$ cat src/rtl/spider_host_sequencer.sv
// =====================================================================
// Module   : spider_host_sequencer
// Brief    : Turns WRITE/START/READ/FENCE commands into NeuroSpider host-bus cycles.
// Revision : 1.0
// =====================================================================
`default_nettype none

module spider_host_sequencer #(
    parameter int READ_LATENCY   = 2,
    parameter int START_HOLDOFF  = 2,
    parameter int TIMEOUT_CYCLES = 1024
) (
    input  logic        clk,
    input  logic        rst_n,
    input  logic        cmd_valid,
    output logic        cmd_ready,
    input  logic [1:0]  cmd_op,
    input  logic [15:0] cmd_addr,
    input  logic [15:0] cmd_data,
    output logic        rsp_valid,
    input  logic        rsp_ready,
    output logic [15:0] rsp_data,
    output logic        StartOperation,
    output logic        WE,
    output logic [15:0] Address,
    output logic [15:0] DataWrite,
    input  logic        ReadyNextOperation,
    input  logic [15:0] DataRead,
    output logic        busy,
    output logic        timeout_err
);

    localparam logic [1:0]  c_OP_WRITE = 2'b00;
    localparam logic [1:0]  c_OP_START = 2'b01;
    localparam logic [1:0]  c_OP_READ  = 2'b10;
    localparam logic [1:0]  c_OP_FENCE = 2'b11;

    localparam logic [15:0] c_RD_LAST   = 16'(READ_LATENCY - 1);
    localparam logic [15:0] c_HOLD_LAST = 16'(START_HOLDOFF - 1);
    localparam logic [15:0] c_TIMEOUT   = 16'(TIMEOUT_CYCLES);

    typedef enum logic [2:0] {
        S_IDLE = 3'd0,
        S_WR   = 3'd1,
        S_STRT = 3'd2,
        S_HOLD = 3'd3,
        S_WAIT = 3'd4,
        S_RD   = 3'd5,
        S_RSP  = 3'd6
    } state_t;

    state_t      r_state;
    logic [15:0] r_cnt;
    logic        r_we;
    logic        r_start;
    logic [15:0] r_addr;
    logic [15:0] r_dw;
    logic        r_rsp_valid;
    logic [15:0] r_rsp_data;
    logic        r_timeout;
    logic        r_ready_en;

    state_t      w_state_nxt;
    logic [15:0] w_cnt_nxt;
    logic        w_we_nxt;
    logic        w_start_nxt;
    logic [15:0] w_addr_nxt;
    logic [15:0] w_dw_nxt;
    logic        w_rsp_valid_nxt;
    logic [15:0] w_rsp_data_nxt;
    logic        w_timeout_nxt;
    logic        w_accept;
    logic [15:0] w_cnt_inc;

    // r_ready_en keeps cmd_ready low for the cycle immediately after a reset edge
    assign cmd_ready      = (r_state == S_IDLE) && !r_rsp_valid && r_ready_en;
    assign w_accept       = cmd_valid && cmd_ready;
    assign w_cnt_inc      = r_cnt + 16'd1;

    assign busy           = (r_state != S_IDLE);
    assign WE             = r_we;
    assign StartOperation = r_start;
    assign Address        = r_addr;
    assign DataWrite      = r_dw;
    assign rsp_valid      = r_rsp_valid;
    assign rsp_data       = r_rsp_data;
    assign timeout_err    = r_timeout;

    always_ff @(posedge clk) begin
        if (!rst_n) begin
            r_state     <= S_IDLE;
            r_cnt       <= 16'd0;
            r_we        <= 1'b0;
            r_start     <= 1'b0;
            r_addr      <= 16'd0;
            r_dw        <= 16'd0;
            r_rsp_valid <= 1'b0;
            r_rsp_data  <= 16'd0;
            r_timeout   <= 1'b0;
            r_ready_en  <= 1'b0;
        end else begin
            r_state     <= w_state_nxt;
            r_cnt       <= w_cnt_nxt;
            r_we        <= w_we_nxt;
            r_start     <= w_start_nxt;
            r_addr      <= w_addr_nxt;
            r_dw        <= w_dw_nxt;
            r_rsp_valid <= w_rsp_valid_nxt;
            r_rsp_data  <= w_rsp_data_nxt;
            r_timeout   <= w_timeout_nxt;
            r_ready_en  <= 1'b1;
        end
    end

    always_comb begin
        w_state_nxt     = r_state;
        w_cnt_nxt       = r_cnt;
        w_we_nxt        = 1'b0;
        w_start_nxt     = 1'b0;
        w_addr_nxt      = r_addr;
        w_dw_nxt        = r_dw;
        w_rsp_valid_nxt = r_rsp_valid;
        w_rsp_data_nxt  = r_rsp_data;
        w_timeout_nxt   = r_timeout;

        case (r_state)
            S_IDLE: begin
                if (w_accept) begin
                    w_cnt_nxt = 16'd0;
                    case (cmd_op)
                        c_OP_WRITE: begin
                            w_state_nxt = S_WR;
                            w_we_nxt    = 1'b1;
                            w_addr_nxt  = cmd_addr;
                            w_dw_nxt    = cmd_data;
                        end
                        c_OP_START: begin
                            w_state_nxt = S_STRT;
                            w_start_nxt = 1'b1;
                        end
                        c_OP_READ: begin
                            w_state_nxt = S_RD;
                            w_addr_nxt  = cmd_addr;
                        end
                        c_OP_FENCE: begin
                            w_state_nxt = S_WAIT;
                        end
                        default: w_state_nxt = S_IDLE;
                    endcase
                end
            end
            S_WR: begin
                w_state_nxt = S_IDLE;
            end
            S_STRT: begin
                w_cnt_nxt   = 16'd0;
                w_state_nxt = (START_HOLDOFF == 0) ? S_WAIT : S_HOLD;
            end
            S_HOLD: begin
                // ReadyNextOperation is deliberately not looked at here
                if (r_cnt == c_HOLD_LAST) begin
                    w_cnt_nxt   = 16'd0;
                    w_state_nxt = S_WAIT;
                end else begin
                    w_cnt_nxt = w_cnt_inc;
                end
            end
            S_WAIT: begin
                w_cnt_nxt = w_cnt_inc;
                if (ReadyNextOperation) begin
                    w_state_nxt = S_IDLE;
                end else if (w_cnt_inc == c_TIMEOUT) begin
                    w_timeout_nxt = 1'b1;
                    w_state_nxt   = S_IDLE;
                end
            end
            S_RD: begin
                if (r_cnt == c_RD_LAST) begin
                    w_rsp_data_nxt  = DataRead;
                    w_rsp_valid_nxt = 1'b1;
                    w_state_nxt     = S_RSP;
                end else begin
                    w_cnt_nxt = w_cnt_inc;
                end
            end
            S_RSP: begin
                if (rsp_ready) begin
                    w_rsp_valid_nxt = 1'b0;
                    w_state_nxt     = S_IDLE;
                end
            end
            default: begin
                w_state_nxt = S_IDLE;
            end
        endcase
    end

endmodule

`default_nettype wire

$ cat config.mk
export PLATFORM = asap7
export DESIGN_NAME = spider_host_sequencer
export DESIGN_NICKNAME = d
export VERILOG_FILES = /design/src/rtl/spider_host_sequencer.sv
export SDC_FILE = /design/constraint.sdc
export NUM_CORES = 1
export LEC_CHECK = 0
export BUFFER_PORTS_ARGS = -buffer_cell BUFx2_ASAP7_75t_R
export CORE_AREA = 1.5 1.5 11 11.2
export CORNER = TC
export DETAILED_ROUTE_END_ITERATION = 10
export DIE_AREA = 0 0 12.5 12.7
export MAX_ROUTING_LAYER = M5
export PLACE_DENSITY = 0.88
export SETUP_SLACK_MARGIN = 15.0
export SLEW_MARGIN = 20
export SYNTH_ARGS = -nofsm -noshare
export SYNTH_HDL_FRONTEND = slang
export SYNTH_SLANG_ARGS = --single-unit
$ cat constraint.sdc
# times in ps, capacitances in fF
create_clock -name clk -period 558 [get_ports clk]
set_input_delay 0 -clock clk [delete_from_list [all_inputs] [get_ports clk]]
set_output_delay 0 -clock clk [all_outputs]
set_load 3 [all_outputs]
==> Word-level counts from Yosys, hierarchy flattened <==
Cells that the tools add are included.
{ "totals": {"word_cells": 64, "ff_bits": 72} }
{ "op_classes": {"n_reduce_logical": 18, "n_bitwise": 1, "mux": 18, "eq_ne": 16, "n_addsub": 1} }
{ "ops": {"columns": ["cell", "count"], "rows": [
  ["one-hot mux 16 bit (5 select lines)", 1],
  ["two-way mux 16 bit", 3],
  ["two-way mux 3 bit", 6],
  ["one-hot mux 3 bit (6 select lines)", 1],
  ["AND reduction 3 bit", 6],
  ["adder 16 x 1 -> 16 bit (second input constant)", 1],
  ["== test 16 x 1 -> 1 bit (second input constant)", 1],
  ["== test 16 x 11 -> 1 bit (second input constant)", 1],
  ["one-hot mux 3 bit (4 select lines)", 1],
  ["!= test 2 bit (second input constant)", 5],
  ["== test 3 bit (second input constant)", 3],
  ["== test 3 x 2 -> 1 bit (second input constant)", 2],
  ["two-way mux 1 bit", 5],
  ["AND reduction 5 bit", 1],
  ["nonzero test 5 bit", 1],
  ["== test 2 bit (second input constant)", 2],
  ["logical AND 1 bit", 3],
  ["zero test 3 bit", 1],
  ["!= test 3 bit (second input constant)", 1],
  ["nonzero test 3 bit", 1],
  ["== test 2 x 1 -> 1 bit (second input constant)", 1],
  ["zero test 2 bit", 1],
  ["one-hot mux 1 bit (2 select lines)", 1],
  ["AND reduction 2 bit", 1],
  ["other kinds (4)", 4]
]} }

==> Depth between registers and ports, before layout <==
Gate-level depths: netlist (run 1).
{ "logic_depth": {"word_depth": 6, "ltp_mapped": 9} }

==> Worst setup path before layout (run 1) <==
No wires, ideal clock.
{ "synth_timing": {"path_kind": "flip-flop to flip-flop", "from": "reg r_cnt[2]", "to": "reg r_state[2]", "n_path_buf": 1, "t_arrival_ps": 323.0, "period_less_slack_ps": 342.3, "required_time_ps": 538.6, "stages_incl_launch_ff": 8, "setup_ps": 19.4, "slack_ps": 215.7, "path_cell_list": "DFFHQNx1 OR5x1 BUFx6f OR4x1 OR5x1 AO221x1 AO221x1 AOI221x1"} }
{ "synth_between": {"elab_chain_cells": 4, "elab_cells_between_ends": 7, "cone_classes": "add/sub: 1; eq/ne: 5; reduce/logical: 1"} }
{ "synth_lines": {"columns": ["element", "line", "rtl"], "rows": [
  ["start, declared", "53", "logic [15:0] r_cnt;"],
  ["start signal, assigned", "103", "r_cnt <= w_cnt_nxt;"],
  ["adder 16 x 1 -> 16 bit", "78", "assign w_cnt_inc = r_cnt + 16'd1;"],
  ["== test 16 x 11 -> 1 bit", "172", "end else if (w_cnt_inc == c_TIMEOUT) begin"],
  ["!= test 3 bit (no line)", null, null],
  ["AND reduction 5 bit (no line) (*)", null, null],
  ["end signal, assigned", "102", "r_state <= w_state_nxt;"],
  ["end, declared", "52", "state_t r_state;"]
]} }
Every way passes the cells marked *; elsewhere a longest branch is shown, timed or not.
A chain may end at the register's enable or synchronous reset.

==> Worst setup path in the final report (run 1) <==
{ "layout_timing": {"from": "reg r_state[1]", "to": "reg r_addr[6], in the netlist Address[6]"} }
{ "layout_between": {"elab_chain_cells": 5} }
{ "layout_lines": {"columns": ["element", "line", "rtl"], "rows": [
  ["zero test 3 bit (*)", "76, 126", null],
  ["logical AND 1 bit (2 in a row)", "76", "assign cmd_ready = (r_state == S_IDLE) && !r_rsp_valid && r_ready_en;"],
  ["logical AND 1 bit", "77", "assign w_accept = cmd_valid && cmd_ready;"],
  ["AND reduction 3 bit (no line) (*)", null, null],
  ["end signal, assigned", "106", "r_addr <= w_addr_nxt;"],
  ["end, declared", "56", "logic [15:0] r_addr;"]
]} }
Marks and branches as above.

==> run metrics, run 1 <==
initial drt markers 137; CTS sink count 72; cell count after synthesis 404; Die Wd 12.5 um; R2R Setup Slk 141 ps; Initial Util 0.565; Nets 711; worst path bufs/invs 1; vias in the first global route 4334; Finish-stage setup viols 0; first-pass GRT wire length 2070 um; Area Overhead vs Synth 43.7%; largest area contributor in the synthesized netlist DFFHQNx1; Num CTS Buffers 9; synthesized area 50.4 sq um; DR pass1 iterations 4; critical path's largest stage delay 110 ps; Combinational Power Share 0.342; relative slew slack 0.389; area post-placement 58.4 sq um; switch share 0.345; Clock Skews 7.78 ps; Arr. time, crit path 484 ps; M4 wire len 170 um; IO Count 109; M3 WL 839 um; Routed Antenna Nets 0; Sequential Power Share 0.379; top cell family by delay on the critical path simple AND/OR/NAND/NOR gates; pwr dens 6650 nW/um^2; status finished, final reports clean; Buffers on Ports 108; syn_area_per_cell 0.125 sq um; post-DR wirelength/cell 2.19 um; cell breakdown of the critical path AND3x2, AND4x1, NAND2x1, OA211x2, BUFx2; largest net degree at the start of global routing 65; share of layout cells above drive strength 1 0.560; CP max-delay cell DFFHQNx1; routed wire length 1600 um; fin crit share 0.748; Slew Limit Fails 0; min setup slack post-route 141 ps; drc violations 0; Synth Net Count 459; core area 89.3 sq um; M2 wire length 506 um; placer congestion estimate 0.556; HPWL after DPL 784 um; minimum clock period 417 ps; Hold Violations, Final 0; clk slew on worst S/H paths 39 ps; post-synth top area share 0.416; commonest non-fill, non-tap cells in the layout 272 x BUFx2, 74 x INVx1, 72 x DFFHQNx1, 50 x OA211x2, 41 x NAND2x1; Area contributors post-synth DFFHQNx1 42%, OA211x2 12%, NAND2x1 7.1%; Worst-Margin Slew 195 ps; sequential share of the synthesized area 0.416; htree depth 3; setup TNS 0 ps; max-cap viol count 0; Synth cell types 38; Clock Latency Late Sink 69 ps; die area 159 sq um; class of the worst hold path input pin to flip-flop; TritonCTS clock tree built; commonest non-fill, non-tap cell in the layout BUFx2; Critical Path RT 624 ps; startpoint types flip-flop; worst slack, placed 141 ps; clk root buf BUFx2; P_sw 0.166 mW; drt via density 6.88; Total Power 0.482 mW; final instance area 72.5 sq um; deepest clock path buffer count 2; post-synthesis register bit count 72; num rows 35; unrepaired setup endpoints after global routing no; all-layer global routing usage 0.129; Clk pwr share 0.279; # diodes 0; crit end category flip-flop; grt ovf 0; achievable frequency 2400 MHz; P_leak 72.8 nW; Setup CP Type flip-flop to flip-flop; Yosys Warn Count 1; worst vdd ir 2.89 mV; DR vias 5027; Internal 0.315 mW; Worst Path Max Fanout 19; Die Span Y 12.7 um
-- logic make-up (layout without fill, tap and decap cells) --
logic type | Yosys count | count (layout) | share of synthesized area
AOI/OAI and AO/OA | 110 | 110 | 0.248
and+or+nand+nor | 119 | 119 | 0.223
xor gates and xnor gates | 2 | 2 | 0.00636
buffers and inverters | 101 | 358 | 0.107
DFF | 72 | 72 | 0.416
-- power by group through the flow --
stage	clock (mW)	sequential (mW)	combinational (mW)
global route	0.138	0.183	0.171
finish	0.134	0.182	0.165
global placement	0	0.188	0.135
detailed placement	0	0.188	0.137
CTS	0.131	0.181	0.151
floorplan	0	0.182	0.121
-- per-layer routing --
metal | vias to the layer above | part of all wire | track usage
M1 | 1889 | - | -
M3 | 443 | 0.52 | 0.209
M5 | 0 | 0.052 | 0.0421
M4 | 70 | 0.11 | 0.0273
M6 | 0 | 0 | -
M7 | - | 0 | -
M2 | 2625 | 0.32 | 0.205
-- worst reg2reg max path: cells and delay by family (launching register included) --
| family | cells | stage delay [ps] |
|---|---|---|
| AOI/OAI and AO/OA | 1 | 59 |
| buffers and inverters | 1 | 22 |
| DFF | 1 | 110 |
| and+or+nand+nor | 3 | 225 |
-- synth_stat cells --
cell type,count
AOI221x1,1
OR3x1,9
NAND2x1,41
INVx1,74
DFFHQNx1,72
OAI22x1,1
NOR2x1,8
XNOR2x2,1
NOR3x1,2
OR2x2,5
AO21x1,24
INVx2,2
BUFx3,3
AO22x1,5
AOI211x1,1
AOI21x1,3
OAI21x1,6
OR4x1,5
OA211x2,50
OA21x2,11
AOI22x1,3
AND2x2,12
OA31x2,1
AND3x2,1
AND4x2,1
OA22x2,1
NAND3x1,1
BUFx6f,1
BUFx2,19
OR3x2,2
AND4x1,14
AND5x1,5
OR5x1,4
BUFx4f,2
XOR2x2,1
AND3x1,9
AO32x1,1
AO221x1,2
-- what timing repair did --
action | 4_1_cts | 5_1_grt
endpoints found under the hold margin | 55 | 17
hold buffers | 117 | 38
setup buffers | 0 | 0
gates resized for setup | 0 | 0
-- final timing paths --
check,start,end,cells after the start
worst max-delay path,r_state[1],Address[6],5
worst min-delay path,ReadyNextOperation,r_state[2],6
worst max register to register,r_state[1],Address[6],5
worst min register to register,timeout_err,timeout_err,2
-- state kept, by name (all words and copies together), names as in the netlist --
signal,flops
Address,16
DataWrite,16
r_cnt,16
rsp_data,16
r_state,3
StartOperation,1
WE,1
r_ready_en,1
rsp_valid,1
timeout_err,1
-- final cells by class --
class,count,area [sq um]
Sequential cell,72,21.0
Clock buffer,14,2.06
Tap cell,70,2.04
Timing Repair Buffer,266,19.6
Multi-Input combinational cell,231,24.1
Fill cell,309,16.8
Clock inverter,2,0.423
Inverter,76,3.35
-- metrics by stage --
stage / std cells / hold slack [ps] / utilization
floorplan: 404 / -10.6 / -
global placement: 558 / 26.0 / 0.654
detailed placement: 558 / 26.7 / 0.654
CTS: 691 / -39.3 / 0.777
global route: 731 / 1.22 / 0.812
finish: 731 / 1.67 / 0.812
Power figures use the tool's default switching activity.
==> run 2: changes to the inputs <==
ABC_AREA = 1   (was unset)
CORE_AREA = 1.5 1.5 12.3 12.5   (was 1.5 1.5 11 11.2)
DIE_AREA = 0 0 13.8 14   (was 0 0 12.5 12.7)
PLACE_DENSITY = 0.79   (was 0.88)
clock period = 360 ps   (was 558 ps; I/O delays follow)
==> run metrics, run 2 <==
worst r2r dst r_state[2]; Synth Net Count 514 (+12%); Sequential Power Share 0.394 (+0.015); worst hold start DataRead[13]; setup TNS 0 ps (unchanged); class of the worst hold path input pin to flip-flop; critical path's most frequent cell NOR2x1; critical path's largest stage delay 75 ps (-36 ps); Finish-stage setup viols 0 (unchanged); Initial Util 0.477 (-0.0877); deepest clock path buffer count 2 (unchanged); clk root buf BUFx4; worst path bufs/invs 2 (+1); min setup slack post-route 28.6 ps (-112 ps); TritonCTS clock tree built; Total Power 0.690 mW (+43%); # fillers 525 (+70%); achievable frequency 3020 MHz (+26%); FF-to-FF path depth 12 (+7); Slew Limit Fails 0 (unchanged); Setup CP Type flip-flop to flip-flop; Combinational Power Share 0.325 (-0.017); commonest non-fill, non-tap cell in the layout BUFx2; R2R Setup Slk 29 ps (-112 ps); synthesized area 55.4 sq um (+9.8%); # diodes 0 (unchanged); worst vdd ir 4.45 mV (+54%); fin crit share 0.920 (+0.173); drt via density 6.26 (-9.0%); Internal 0.463 mW (+47%); post-synthesis register bit count 72 (unchanged); Area contributors post-synth DFFHQNx1 38%, OA21x2 8.1%, INVx1 7.2%; Clk pwr share 0.281 (+0.002); sequential share of the synthesized area 0.379 (-0.0371); Worst Path Max Fanout 5 (-14); final instance area 76.1 sq um (+5.0%); Nets 753 (+5.9%); Buffers on Ports 108 (unchanged); placer congestion estimate 0.598 (+7.6%); minimum clock period 331 ps (-85.9 ps); worst slack, placed 41.4 ps (-99.7 ps); commonest non-fill, non-tap cells in the layout 243 x BUFx2, 90 x INVx1, 70 x DFFHQNx1, 44 x OA21x2, 38 x NAND2x1; Clock Latency Late Sink 65 ps (-3 ps); P_sw 0.227 mW (+37%); largest net degree at the start of global routing 45 (-31%); status finished, final reports clean; drc violations 0 (unchanged); Die Span Y 14 um (+10%); relative slew slack 0.522 (+0.133); vias in the first global route 4804 (+11%); post-CTS setup buffers 0 (unchanged); all-layer global routing usage 0.115 (-0.0143); Die Wd 13.8 um (+10%); IO Count 109 (unchanged); main flop type after synthesis DFFHQNx1; Routed Antenna Nets 0 (unchanged); switch share 0.329 (-0.0159); Worst-Margin Slew 153 ps (-42.4 ps); Worst Hold Depth 4 (-2); worst hold endpoint rsp_data[13]; Hold Violations, Final 0 (unchanged); post-DR wirelength/cell 1.80 um (-18%); core area 116 sq um (+30%); CTS sink count 72 (unchanged); largest area contributor in the synthesized netlist DFFHQNx1; htree depth 3 (unchanged); Worst Setup SP r_cnt[5]; max-cap viol count 0 (unchanged); share of layout cells above drive strength 1 0.545 (-0.0149); area post-placement 64.1 sq um (+9.7%); DR vias 4900 (-2.5%); cell count after synthesis 459 (+14%); routed wire length 1410 um (-12%); grt ovf 0 (unchanged); Clock Skews 4.19 ps (-3.59 ps); clk slew on worst S/H paths 24 ps (-16 ps); pwr dens 9060 nW/um^2 (+36%); Critical Path RT 422 ps (-203 ps); startpoint types flip-flop; P_leak 77.1 nW (+5.8%); num rows 40 (+14%); crit end category flip-flop; top cell family by delay on the critical path simple AND/OR/NAND/NOR gates; Synth async-reset ratio 0 (unchanged); first-pass GRT wire length 2230 um (+7.6%); most numerous cell in the Yosys netlist INVx1; Crit Reg-Reg Startpoint r_cnt[5]; DR pass1 iterations 6 (+2); unrepaired setup endpoints after global routing no; Num CTS Buffers 9 (unchanged); Area Overhead vs Synth 37.5%; most instantiated cells after synthesis 91 x INVx1, 72 x DFFHQNx1, 44 x OA21x2, 38 x NAND2x1, 33 x OA211x2; initial drt markers 111 (-19%); die area 193 sq um (+22%); post-synth top area share 0.379 (-0.0371); Arr. time, crit path 393 ps (-91 ps); cell breakdown of the critical path NOR2x1, NAND2x2, INVx1, NAND2x1, NOR2x1, NOR2x1, NOR2x1, NAND3x1, OAI21x1, NAND3x1, AOI21x1, BUFx2; Synth cell types 30 (-21%); HPWL after DPL 897 um (+14%); Yosys Warn Count 1 (unchanged); syn_area_per_cell 0.121 sq um (-3.4%); CP max-delay cell DFFHQNx2
-- run 2: cell types whose count changed after synthesis, sizes merged, moves of 5 or more --
cell / delta
AND2: +7
AND4: -14
AO21: -10
AOI21: +8
INV: +17
NAND3: +7
NOR2: +28
OA21: +33
OA211: -17
OR2: -5
OR3: +10
-- run 2: power by group through the flow --
| stage | combinational, mW | clock [mW] | sequential, mW |
|---|---|---|---|
| after global placement | 0.188 | 0 | 0.282 |
| after floorplan | 0.155 | 0 | 0.280 |
| after detailed placement | 0.190 | 0 | 0.282 |
| after CTS | 0.219 | 0.195 | 0.272 |
| final | 0.224 | 0.194 | 0.272 |
| after global routing | 0.233 | 0.203 | 0.273 |
-- run 2: what timing repair did --
item / CTS / global route
setup endpoints to repair: 0 / 18
hold buffers: 130 / 5
gates resized for setup: 0 / 3
hold endpoints to repair: 53 / 5
-- run 2: worst max path at each step --
stage | slack, ps | to | depth (start not counted)
final | 29 | r_state[2] | 12
after CTS | 19 | r_state[2] | 12
after global routing | 16 | r_state[2] | 12
after global placement | 44 | timeout_err | 8
after floorplan | 50 | timeout_err | 8
after detailed placement | 41 | timeout_err | 8
-- run 2: cell families (layout without fill, tap and decap cells) --
logic type,Yosys count,in the layout,share of synthesized area
simple gates,153,153,0.273
compound gates,113,113,0.219
buf+inv,116,360,0.114
xor+xnor,5,5,0.0145
flops,72,72,0.379
-- run 2: area by class of cell --
cell class / count / area, sq um / area share
Clock buffer: 12 / 1.76 / 0.0232
Timing Repair Buffer: 251 / 18.4 / 0.242
Multi-Input combinational cell: 271 / 28.0 / 0.368
Inverter: 93 / 4.16 / 0.0546
Sequential cell: 72 / 21.0 / 0.276
Clock inverter: 4 / 0.365 / 0.00479
Tap cell: 80 / 2.33 / 0.0307
-- run 2: per-stage QoR --
step / std cells / util / hold slack, ps
6_report: 783 / 0.656 / 2.79
5_1_grt: 783 / 0.656 / -0.422
4_1_cts: 778 / 0.652 / -25.1
3_5_place_dp: 632 / 0.552 / 27.5
3_3_place_gp: 632 / 0.552 / 27.2
2_1_floorplan: 459 / - / -10.6
-- run 2: worst reg2reg max path: cells and delay by family (launching register included) --
| kind | cells | stage delay, ps |
|---|---|---|
| AO/OA/AOI/OAI | 2 | 36 |
| flip-flops | 1 | 75 |
| AND/OR/NAND/NOR | 8 | 180 |
| buffers and inverters | 2 | 38 |
-- run 2: routing by layer --
layer,GRT usage,vias up,wire [um]
M1,-,1956,-
M2,0.167,2541,469
M3,0.191,327,729
M4,0.0328,76,132
M5,0.0388,0,77
M6,-,0,0
M7,-,-,0
